<file path="config.mk">
export PLATFORM = asap7
export DESIGN_NAME = frame_header_parser
export DESIGN_NICKNAME = d
export VERILOG_FILES = /design/src/rtl/frame_header_parser.sv
export SDC_FILE = /design/constraint.sdc
export NUM_CORES = 1
export LEC_CHECK = 0
export BUFFER_PORTS_ARGS = -buffer_cell BUFx2_ASAP7_75t_R
export CAP_MARGIN = 10
export CORE_UTILIZATION = 55
export CORNER = BC
export CTS_CLUSTER_SIZE = 28
export DETAILED_ROUTE_END_ITERATION = 8
export GPL_TIMING_DRIVEN = 0
export PLACE_DENSITY = 0.81
export SETUP_SLACK_MARGIN = 15.0
export SLEW_MARGIN = 20
export SYNTH_ARGS = -nofsm -noshare
export SYNTH_HDL_FRONTEND = slang
export SYNTH_SLANG_ARGS = --single-unit
</file>
<file path="constraint.sdc">
# times in ps, capacitances in fF
create_clock -name clk -period 440 [get_ports clk]
set_input_delay 44 -clock clk [delete_from_list [all_inputs] [get_ports clk]]
set_output_delay 44 -clock clk [all_outputs]
set_load 1 [all_outputs]
</file>
<file path="src/rtl/frame_header_parser.sv">
// Parses framed streams: EID word, LEN_WORDS big-endian length words, then payload pass-through.
// Latency: header fields registered one cycle after last length word; payload is combinational pass-through.
// Backpressure: payload words stall on payload_ready low; header and drain words are always accepted.
module frame_header_parser #(
   parameter int DATA_W    = 8,
   parameter int LEN_WORDS = 1,
   parameter int CHECK_LEN = 1,
   localparam int LEN_W    = LEN_WORDS * DATA_W
) (
   input  logic              clk,
   input  logic              rst_n,
   input  logic [DATA_W-1:0] in_frame_data,
   input  logic              in_frame_data_valid,
   input  logic              in_frame_valid,
   output logic              frame_data_latch,
   output logic [DATA_W-1:0] header_eid,
   output logic [LEN_W-1:0]  header_len,
   output logic              header_done,
   input  logic              header_done_clear,
   output logic              packet_is_empty,
   output logic              is_fragment,
   output logic [DATA_W-1:0] payload_data,
   output logic              payload_valid,
   input  logic              payload_ready,
   output logic              payload_last,
   output logic [LEN_W-1:0]  payload_count,
   output logic              len_error,
   output logic              frame_done
);

   typedef enum logic [2:0] {S_IDLE, S_EID, S_LEN, S_PAYLOAD, S_DRAIN} state_t;

   localparam logic [1:0] LAST_IDX = 2'(LEN_WORDS - 1);

   state_t              state_q, state_d;
   logic [DATA_W-1:0]   eid_q, eid_d;
   logic [LEN_W-1:0]    len_shift_q, len_shift_d;
   logic [1:0]          len_idx_q, len_idx_d;
   logic [LEN_W-1:0]    hlen_q, hlen_d;
   logic                hdone_q, hdone_d;
   logic                empty_q, empty_d;
   logic                frag_q, frag_d;
   logic [LEN_W-1:0]    cnt_q, cnt_d;
   logic                lerr_q, lerr_d;
   logic                fdone_q, fdone_d;
   logic [LEN_W-1:0]    len_next;
   logic                is_last;

   // Length accumulates MSB-first: every new word pushes the previous ones up.
   assign len_next = (len_shift_q << DATA_W) | LEN_W'(in_frame_data);

   // Next-state, registered-field updates and combinational stream handshakes.
   always_comb begin
      state_d          = state_q;
      eid_d            = eid_q;
      len_shift_d      = len_shift_q;
      len_idx_d        = len_idx_q;
      hlen_d           = hlen_q;
      hdone_d          = hdone_q & ~header_done_clear;
      empty_d          = empty_q;
      frag_d           = frag_q;
      cnt_d            = cnt_q;
      lerr_d           = lerr_q;
      fdone_d          = 1'b0;
      frame_data_latch = 1'b0;
      payload_valid    = 1'b0;
      payload_last     = 1'b0;
      is_last          = 1'b0;
      case (state_q)
         S_IDLE: begin
            frame_data_latch = in_frame_valid;
            if (in_frame_valid) begin
               state_d     = S_EID;
               lerr_d      = 1'b0;
               len_idx_d   = 2'd0;
               len_shift_d = '0;
            end
         end
         S_EID: begin
            if (!in_frame_valid) begin
               lerr_d  = 1'b1;
               fdone_d = 1'b1;
               state_d = S_IDLE;
            end else if (in_frame_data_valid) begin
               frame_data_latch = 1'b1;
               eid_d            = in_frame_data;
               state_d          = S_LEN;
            end
         end
         S_LEN: begin
            if (!in_frame_valid) begin
               lerr_d  = 1'b1;
               fdone_d = 1'b1;
               state_d = S_IDLE;
            end else if (in_frame_data_valid) begin
               frame_data_latch = 1'b1;
               len_shift_d      = len_next;
               len_idx_d        = len_idx_q + 2'd1;
               if (len_idx_q == LAST_IDX) begin
                  // Setting header_done here overrides a same-cycle clear.
                  hlen_d  = len_next;
                  empty_d = (len_next == '0);
                  frag_d  = &len_next;
                  hdone_d = 1'b1;
                  cnt_d   = '0;
                  state_d = (len_next == '0) ? S_DRAIN : S_PAYLOAD;
               end
            end
         end
         S_PAYLOAD: begin
            payload_valid = in_frame_data_valid & in_frame_valid;
            if (!in_frame_valid) begin
               // Fragments have no declared end, so an early stop is not a fault.
               if (!frag_q && CHECK_LEN != 0) lerr_d = 1'b1;
               fdone_d = 1'b1;
               state_d = S_IDLE;
            end else begin
               is_last          = ~frag_q & (cnt_q == hlen_q - LEN_W'(1));
               payload_last     = payload_valid & is_last;
               frame_data_latch = payload_valid & payload_ready;
               if (frame_data_latch) begin
                  cnt_d = (frag_q && (&cnt_q)) ? cnt_q : cnt_q + LEN_W'(1);
                  if (is_last) state_d = S_DRAIN;
               end
            end
         end
         S_DRAIN: begin
            frame_data_latch = in_frame_data_valid;
            if (!in_frame_valid) begin
               fdone_d = 1'b1;
               state_d = S_IDLE;
            end else if (in_frame_data_valid && CHECK_LEN != 0) begin
               lerr_d = 1'b1;
            end
         end
         default: state_d = S_IDLE;
      endcase
   end

   // State and registered outputs; reset returns everything to zero immediately.
   always_ff @(posedge clk or negedge rst_n) begin
      if (!rst_n) begin
         state_q     <= S_IDLE;
         eid_q       <= '0;
         len_shift_q <= '0;
         len_idx_q   <= 2'd0;
         hlen_q      <= '0;
         hdone_q     <= 1'b0;
         empty_q     <= 1'b0;
         frag_q      <= 1'b0;
         cnt_q       <= '0;
         lerr_q      <= 1'b0;
         fdone_q     <= 1'b0;
      end else begin
         state_q     <= state_d;
         eid_q       <= eid_d;
         len_shift_q <= len_shift_d;
         len_idx_q   <= len_idx_d;
         hlen_q      <= hlen_d;
         hdone_q     <= hdone_d;
         empty_q     <= empty_d;
         frag_q      <= frag_d;
         cnt_q       <= cnt_d;
         lerr_q      <= lerr_d;
         fdone_q     <= fdone_d;
      end
   end

   assign header_eid      = eid_q;
   assign header_len      = hlen_q;
   assign header_done     = hdone_q;
   assign packet_is_empty = empty_q;
   assign is_fragment     = frag_q;
   assign payload_data    = in_frame_data;
   assign payload_count   = cnt_q;
   assign len_error       = lerr_q;
   assign frame_done      = fdone_q;

endmodule

</file>
After elaboration in Yosys (flattened, before gate mapping) --
Index checks and enable logic that the tools add are counted.
Word-level totals: input port bits 14, register bits 34
Operators by class: add/subtract/negate cells 3, eq/ne operators 23, muxes and demuxes 43, reductions and logical operators 17, bitwise gates (word level) 7
Operator list (number):
- $mux 8 | 6
- $mux 3 | 11
- $ne 2x2->1 const B | 13
- $reduce_and 7->1 | 3
- $mux 1 | 18
- $pmux 8 s2 | 1
- $reduce_and 8->1 | 2
- $ne 3x3->1 const B | 5
- $pmux 3 s5 | 1
- $add 8x1->8 const B | 1
- $eq 8x8->1 | 1
- $logic_not 8->1 | 1
- $pmux 1 s4 | 2
- $reduce_and 4->1 | 2
- $sub 8x1->8 const B | 1
- $eq 3x2->1 const B | 2
- $mux 2 | 3
- $and 1x1->1 | 5
- $pmux 2 s2 | 1
- $reduce_bool 2->1 | 2
- $reduce_bool 4->1 | 1
- $reduce_or 4->1 | 1
- $eq 3x1->1 const B | 1
- $eq 3x3->1 const B | 1
- 7 further kinds | 8

Logic depth before layout (Yosys ltp) --
Gate-level depths: netlist of the first run.
depth after elaboration 7, gate-level depth with buffers 8, gate-level depth less buffers 6

Least setup slack after synthesis of the first run --
No wires, ideal clock.
kind reg2out, start point reg hlen_q[1] (netlist: header_len[1]), end point out payload_last, slack 226.2 ps, stages on the path, launching flop included 6, data arrival time 169.8 ps, buffers on the path 0, required time 396.0 ps, path through DFFASRHQNx1 AND4x2 XNOR2x2 AO21x1 OR4x1 NOR2x1
On the way: cells in the longest elaborated chain, start to end 6
RTL lines:
- start: declaration | RTL line 39 | logic [LEN_W-1:0] hlen_q, hlen_d;
- start signal: assignment | RTL line 159 | hlen_q <= hlen_d;
- $sub 8x1->8 | RTL line 118 | is_last = ~frag_q & (cnt_q == hlen_q - LEN_W'(1));
- $eq 8x8->1 | RTL line 118
- $and 1x1->1 | RTL line 118
- $and 1x1->1 | RTL line 119 | payload_last = payload_valid & is_last;
- $mux 1 | RTL line 112 | if (!in_frame_valid) begin
- $mux 1 | RTL line 69 | case (state_q)
- end: declaration | RTL line 25 | output logic payload_last,
No other way between the ends.

Final worst setup path of the first run --
Same ends and word-level chain as after synthesis.

==> flow_metrics.env, run 1 <==
export IMPL_hold_path_class="primary input to flop"
export IMPL_status="finished clean"
export IMPL_fmax_mhz=3560
export IMPL_start_kind="flop"
export IMPL_clock_sinks=34
export IMPL_num_vias=2556
export IMPL_critical_path_class="flop to primary output"
export IMPL_ys_top_cells_by_count="37 x INVx1, 34 x DFFASRHQNx1, 27 x AND2x2"
export IMPL_wl_m4_um=76
export IMPL_layout_drive_gt1_share_pct=41.2
export IMPL_arrival_ps=237
export IMPL_cp_required_ps=396
export IMPL_hpwlAfterDp_um=497
export IMPL_cts_max_path_buffers=2
export IMPL_final_hold_viol_count=0
export IMPL_synth_area_um2=33.0
export IMPL_fin_worst_skew_ps=3.72
export IMPL_start_util_pct=56.9
export IMPL_critPathMaxFanout=6
export IMPL_port_buffers=51
export IMPL_dr_wl_m3_um=318
export IMPL_yosysTopAreaCell="DFFASRHQNx1"
export IMPL_cts_buffers_inserted=5
export IMPL_synthFlopType="DFFASRHQNx1"
export IMPL_synthArstFlopShare_pct=100
export IMPL_endpoint_kind="primary output"
export IMPL_syn_inst=250
export IMPL_grt_pass1_vias=2272
export IMPL_drv_cap=0
export IMPL_syn_to_final_growth_pct=23.1
export IMPL_clock_latency_ps=38
export IMPL_tightest_slew_ps=113
export IMPL_cts_tree="built"
export IMPL_tns_ps=0
export IMPL_slew_headroom_pct=64.8
export IMPL_min_period_ps=281
export IMPL_synth_cell_type_count=40
export IMPL_finalPower_mw=0.655
export IMPL_final_core_util_pct=70.1
export IMPL_netlist_top_cells_area="DFFASRHQNx1 39%, AND2x2 7.2%, AO21x1 6.1%, INVx1 4.9%, NAND2x1 3.4%"
export IMPL_clkTransAtPathRegs_ps=24
export IMPL_powerDensity_nw_per_um2=16100
export IMPL_cts_hold_buf=0
export IMPL_fp_dieH_um=9.75
export IMPL_track_usage_pct=8.28
export IMPL_fp_row_count=28
export IMPL_peakVddDrop_uv=2930
export IMPL_firstDrtPassIters=3
export IMPL_grt_pass1_wl_mm=1.03
export IMPL_antenna_left=0
export IMPL_rsz0062_at_grt="false"
export IMPL_p_leak_nw=21.7
export IMPL_die_area_um2=95.0
export IMPL_setup_viol=0
export IMPL_avgSynthCellArea_um2=0.132
export IMPL_drt_wl_total_um=641
export IMPL_wl_m2_um=224
export IMPL_final_nets=355
export IMPL_synth_top_area_share_pct=39.0
export IMPL_root_buffer="BUFx2"
export IMPL_grt_overflow_total=0
export IMPL_grt_max_degree=35
export IMPL_initialDrtViolationCount=36
export IMPL_die_w_um=9.75
export IMPL_diodes=0
export IMPL_drc=0
export IMPL_coreArea_um2=58.0
export IMPL_cts_setup_buffers=0
export IMPL_gp_congestion=0.560
export IMPL_routed_via_density=6.42
export IMPL_yosysWarnings=1
export IMPL_htreeDepth=2
export IMPL_yosysMostFrequentCell="INVx1"
export IMPL_io_pin_count=54
export IMPL_routed_top_layer="M5"
export IMPL_report_final_slew_viol_count=0
export IMPL_ys_seq_elements=34
export IMPL_finalCritPeriodShare_pct=63.9
export IMPL_ys_seq_area_share_pct=39.0
export IMPL_cts_resized=0
export IMPL_wl_per_cell_um=1.61
## layout by cell type, fill, tap and decap left out, drive strengths merged
| cell | netlist | routed |
|---|---|---|
| AOI21 | 2 | 2 |
| DFFASRHQN | 34 | 34 |
| TIEHI | 1 | 34 |
| XNOR2 | 10 | 10 |
| AND2 | 28 | 28 |
| INV | 38 | 38 |
| AND3 | 13 | 13 |
| NAND2 | 13 | 13 |
| AND4 | 7 | 7 |
| OA22 | 1 | 1 |
| NOR3 | 2 | 2 |
| OA21 | 5 | 5 |
| AO211 | 1 | 1 |
| OR3 | 11 | 11 |
| AND5 | 4 | 4 |
| XOR2 | 3 | 3 |
| OAI21 | 3 | 3 |
| AO32 | 1 | 1 |
| NOR2 | 6 | 6 |
| AOI211 | 1 | 1 |
| NAND3 | 2 | 2 |
| BUF | 19 | 78 |
| OR4 | 9 | 9 |
| AOI221 | 1 | 1 |
| AO21 | 25 | 25 |
| OR2 | 6 | 6 |
| AO221 | 1 | 1 |
| OA211 | 3 | 3 |
## stage by stage
stage | instances | hold WS (ps) | cell area (µm²) | worst slack (ps)
after floorplan | 283 | 27.1 | 34.5 | 226
after global placement | 390 | 38.2 | 39.8 | 204
after detailed placement | 390 | 39.1 | 39.8 | 203
after CTS | 398 | 7.97 | 40.6 | 158
after global routing | 398 | 6.64 | 40.6 | 150
final | 398 | 8.51 | 40.6 | 159
## registers in the layout, summed over array words and instances, names as in the netlist
signal and count:
frame_done 1, payload_count 8, state_q 3, is_fragment 1, len_idx_q 2, len_error 1, header_eid 8, header_done 1
header_len 8, packet_is_empty 1
## worst max-delay path, stage by stage, from the launching register on
cell and delay [ps]:
DFFASRHQNx1 54, AND4x2 39, XNOR2x2 28, AO21x1 16
OR4x1 35, NOR2x1 10, BUFx2 15
## area by class of cell
type | count | area [µm²]
fill | 321 | 17.3
multi-input combinational | 158 | 16.7
sequential | 34 | 12.9
timing repair buffer | 51 | 3.72
buffer | 19 | 1.71
inverter | 38 | 1.68
tap | 56 | 1.63
tie | 34 | 1.49
clock buffer | 8 | 0.846
## metal layers
| layer | vias up | track usage [%] |
|---|---|---|
| M1 | 962 | - |
| M2 | 1375 | 18.2 |
| M3 | 184 | 16.1 |
| M4 | 35 | 3.80 |
| M5 | 0 | 2.42 |
| M6 | 0 | 0 |
| M7 | - | 0 |
## logic make-up (layout without fill, tap and decap cells)
kind of cell / after synthesis / in the layout / share of synthesized area [%]
AOI/OAI and AO/OA: 44 / 44 / 14.2
xor gates and xnor gates: 13 / 13 / 6.45
buffers and inverters: 57 / 116 / 10.2
DFF: 34 / 34 / 39.0
other: 1 / 34 / 0.133
and+or+nand+nor: 101 / 101 / 29.9
## worst paths after layout
kind	startpoint	end	slack (ps)	cells past startpoint
max	header_len[1]$_DFFE_PN0P_	payload_last	159	6
min	header_done_clear	header_done$_DFF_PN0_	9	2
max reg2reg	state_q[0]$_DFFE_PN0P_	payload_count[3]$_DFFE_PN0P_	216	7
min reg2reg	header_done$_DFF_PN0_	header_done$_DFF_PN0_	39	1
max in group asynchronous	rst_n	state_q[0]$_DFFE_PN0P_	393	1
min in group asynchronous	rst_n	payload_count[2]$_DFFE_PN0P_	19	1
## power breakdown
group          leakage [nW]  internal, mW  switching, mW  total [mW]
Clock                 0.641        0.0436         0.0398      0.0834
Combinational          17.3         0.199          0.169       0.368
Sequential             3.74         0.163         0.0405       0.203
Power figures use the tool's default switching activity.
==> run 2, diff against run 1 <==
--- a/config.mk
+++ b/config.mk
@@ -5,6 +5,7 @@
 export SDC_FILE = /design/constraint.sdc
 export NUM_CORES = 1
 export LEC_CHECK = 0
+export ABC_AREA = 1
 export BUFFER_PORTS_ARGS = -buffer_cell BUFx2_ASAP7_75t_R
 export CAP_MARGIN = 10
 export CORE_UTILIZATION = 55
@@ -12,7 +13,7 @@
 export CTS_CLUSTER_SIZE = 28
 export DETAILED_ROUTE_END_ITERATION = 8
 export GPL_TIMING_DRIVEN = 0
-export PLACE_DENSITY = 0.81
+export PLACE_DENSITY = 0.8
 export SETUP_SLACK_MARGIN = 15.0
 export SLEW_MARGIN = 20
 export SYNTH_ARGS = -nofsm -noshare
==> constraint.sdc (replaced) <==
# times in ps, capacitances in fF
create_clock -name clk -period 280 [get_ports clk]
set_input_delay 28 -clock clk [delete_from_list [all_inputs] [get_ports clk]]
set_output_delay 28 -clock clk [all_outputs]
set_load 1 [all_outputs]
==> run 2 against run 1 <==
  * Die area is 7.9% higher
  * Flip-flop and latch count stayed put
  * Critical path depth is 3 higher
  * Clock-buffer cell count is 1 lower
  * Register-to-register slack worse by 180 ps
  * Clock power is 59% higher
  * Combinational power is 150% higher
  * Total power is 110% higher
  * Synthesized area is 10% higher
  * Utilization is 2.9 points higher
  * Largest power group unchanged
==> flow_metrics.env, run 2 <==
export IMPL_tightest_slew_ps=115
export IMPL_coreArea_um2=63.0
export IMPL_synthFlopType="DFFASRHQNx1"
export IMPL_cp_slowest_cell="DFFASRHQNx1"
export IMPL_hpwlAfterDp_um=539
export IMPL_grt_pass1_wl_mm=1.13
export IMPL_powerDensity_nw_per_um2=30100
export IMPL_final_nets=416
export IMPL_fp_row_count=29
export IMPL_final_core_util_pct=73.0
export IMPL_report_final_slew_viol_count=0
export IMPL_avgSynthCellArea_um2=0.124
export IMPL_htreeDepth=2
export IMPL_start_kind="flop"
export IMPL_p_comb_share_pct=65.7
export IMPL_gp_congestion=0.550
export IMPL_finalCritPeriodShare_pct=94.9
export IMPL_start_util_pct=57.6
export IMPL_io_pin_count=54
export IMPL_ys_seq_elements=34
export IMPL_p_leak_nw=24.7
export IMPL_synthArstFlopShare_pct=100
export IMPL_yosysMostFrequentCell="INVx1"
export IMPL_antenna_left=0
export IMPL_drc=0
export IMPL_grt_pass1_vias=2532
export IMPL_slew_headroom_pct=64.2
export IMPL_synth_area_um2=36.3
export IMPL_endpoint_kind="primary output"
export IMPL_drt_wl_total_um=706
export IMPL_die_area_um2=102
export IMPL_ys_seq_area_share_pct=35.5
export IMPL_layout_drive_gt1_share_pct=36.2
export IMPL_clkTransAtPathRegs_ps=26
export IMPL_layout_commonest_cell="BUFx2"
export IMPL_num_vias=2758
export IMPL_clock_sinks=34
export IMPL_ys_top_cells_by_count="54 x INVx1, 36 x NOR2x1, 34 x DFFASRHQNx1"
export IMPL_cp_required_ps=252
export IMPL_track_usage_pct=8.63
export IMPL_syn_inst=292
export IMPL_yosysWarnings=1
export IMPL_peakVddDrop_uv=7030
export IMPL_p_int_mw=0.783
export IMPL_fin_worst_skew_ps=3.88
export IMPL_diodes=0
export IMPL_clock_latency_ps=39
export IMPL_critPathMaxStageDelay_ps=52
export IMPL_critical_path_class="flop to primary output"
export IMPL_drv_cap=0
export IMPL_die_w_um=10.1
export IMPL_grt_max_degree=35
export IMPL_syn_to_final_growth_pct=26.7
export IMPL_cts_max_path_buffers=2
export IMPL_cp_cell_sequence="NAND2x1 > XOR2x2 > XOR2x2 > NAND2x1 > NOR2x1 > NAND2x2 > INVx2 > AND3x1 > BUFx2"
export IMPL_min_period_ps=266
export IMPL_final_cell_mix="70 x BUFx2, 50 x INVx1, 35 x NOR2x1"
export IMPL_yosysTopAreaCell="DFFASRHQNx1"
export IMPL_rsz0062_at_grt="true"
export IMPL_synth_cell_type_count=33
export IMPL_switching_power_mw=0.601
export IMPL_netlist_top_cells_area="DFFASRHQNx1 36%, NOR2x1 8.7%, INVx1 6.5%, AO21x1 5.8%, NAND3x1 5.7%"
export IMPL_root_buffer="BUFx2"
export IMPL_routed_via_density=5.98
export IMPL_setup_viol=0
export IMPL_final_hold_viol_count=0
export IMPL_fmax_mhz=3770
export IMPL_hold_path_class="primary input to flop"
export IMPL_finalPower_mw=1.38
export IMPL_initialDrtViolationCount=23
export IMPL_cts_buffers_inserted=5
export IMPL_critPathMaxFanout=3
export IMPL_fin_area_um2=46.0
export IMPL_wl_per_cell_um=1.53
export IMPL_port_buffers=52
export IMPL_status="finished clean"
export IMPL_grt_overflow_total=0
export IMPL_place_area_um2=43.2
export IMPL_switching_share_pct=43.4
export IMPL_fillCellCount=338
export IMPL_tns_ps=0
export IMPL_synth_top_area_share_pct=35.5
export IMPL_arrival_ps=238
export IMPL_cts_tree="built"
export IMPL_clkPwrFrac_pct=9.6
export IMPL_fp_dieH_um=10.1
export IMPL_seq_power_share_pct=24.7
export IMPL_firstDrtPassIters=3
-- run 2: metrics by stage --
stage          hold slack (ps)  cells  worst slack, ps
2_1_floorplan             11.1    325             58.7
3_3_place_gp              35.7    435             39.9
3_5_place_dp              35.9    435             38.9
4_1_cts                   2.51    454             15.5
5_1_grt                  0.440    461             5.59
6_report                  2.19    461             14.4
-- run 2: worst max-delay path: cells and delay by family (launching register included) --
family | cells | cell delay [ps]
xor+xnor | 2 | 54
buf+inv | 2 | 21
flops | 1 | 52
simple gates | 5 | 70
-- run 2: power by group through the flow --
stage	clock network, mW	registers (mW)	logic, mW
2_1_floorplan	0	0.343	0.656
3_3_place_gp	0	0.349	0.783
3_5_place_dp	0	0.351	0.790
4_1_cts	0.134	0.343	0.855
5_1_grt	0.140	0.347	0.945
6_report	0.133	0.342	0.909
-- run 2: area by class of cell --
type	instances	area [µm²]	share of cell area, %
Buffer	17	1.49	3.23
Multi-Input combinational cell	179	19.3	42.0
Timing Repair Buffer	70	5.41	11.8
Clock inverter	1	0.0875	0.190
Sequential cell	34	12.9	28.0
Inverter	61	2.87	6.24
Tap cell	58	1.69	3.68
Clock buffer	7	0.773	1.68
Tie cell	34	1.49	3.23
-- run 2: per-layer routing --
layer,track usage (%),wire (µm),vias up,part of all wire [%]
M1,-,-,1094,-
M2,18.2,256,1478,36
M3,17.6,345,161,49
M4,4.14,84,25,12
M5,2.20,19,0,2.7
M6,0,0,0,0
M7,0,0,-,0
-- run 2: worst paths after layout --
| path | start | to | slack, ps | cells after the start |
|---|---|---|---|---|
| max reg2reg | state_q[0]$_DFFE_PN0P_ | payload_count[4]$_DFFE_PN0P_ | 34 | 9 |
| min reg2reg | len_error$_DFFE_PN0P_ | len_error$_DFFE_PN0P_ | 39 | 1 |
| max | header_len[1]$_DFFE_PN0P_ | payload_last | 14 | 9 |
| min | header_done_clear | header_done$_DFF_PN0_ | 2 | 3 |
| min in group asynchronous | rst_n | header_eid[7]$_DFFE_PN0P_ | 3 | 1 |
| max in group asynchronous | rst_n | payload_count[3]$_DFFE_PN0P_ | 251 | 1 |
-- run 2: cell families after synthesis --
| family | after synthesis | share of synthesized area [%] |
|---|---|---|
| simple gates | 107 | 29.8 |
| buf+inv | 78 | 11.8 |
| compound gates | 61 | 17.9 |
| flops | 34 | 35.5 |
| xor+xnor | 11 | 4.86 |
| other cells | 1 | 0.120 |
-- run 2: what timing repair did --
action / CTS / global route
gates resized for setup: 5 / 2
endpoints found under the setup margin: 1 / 1
setup buffers: 10 / 7
endpoints found under the hold margin: 1 / 0
hold buffers: 1 / 0
pin swaps: 3 / 12
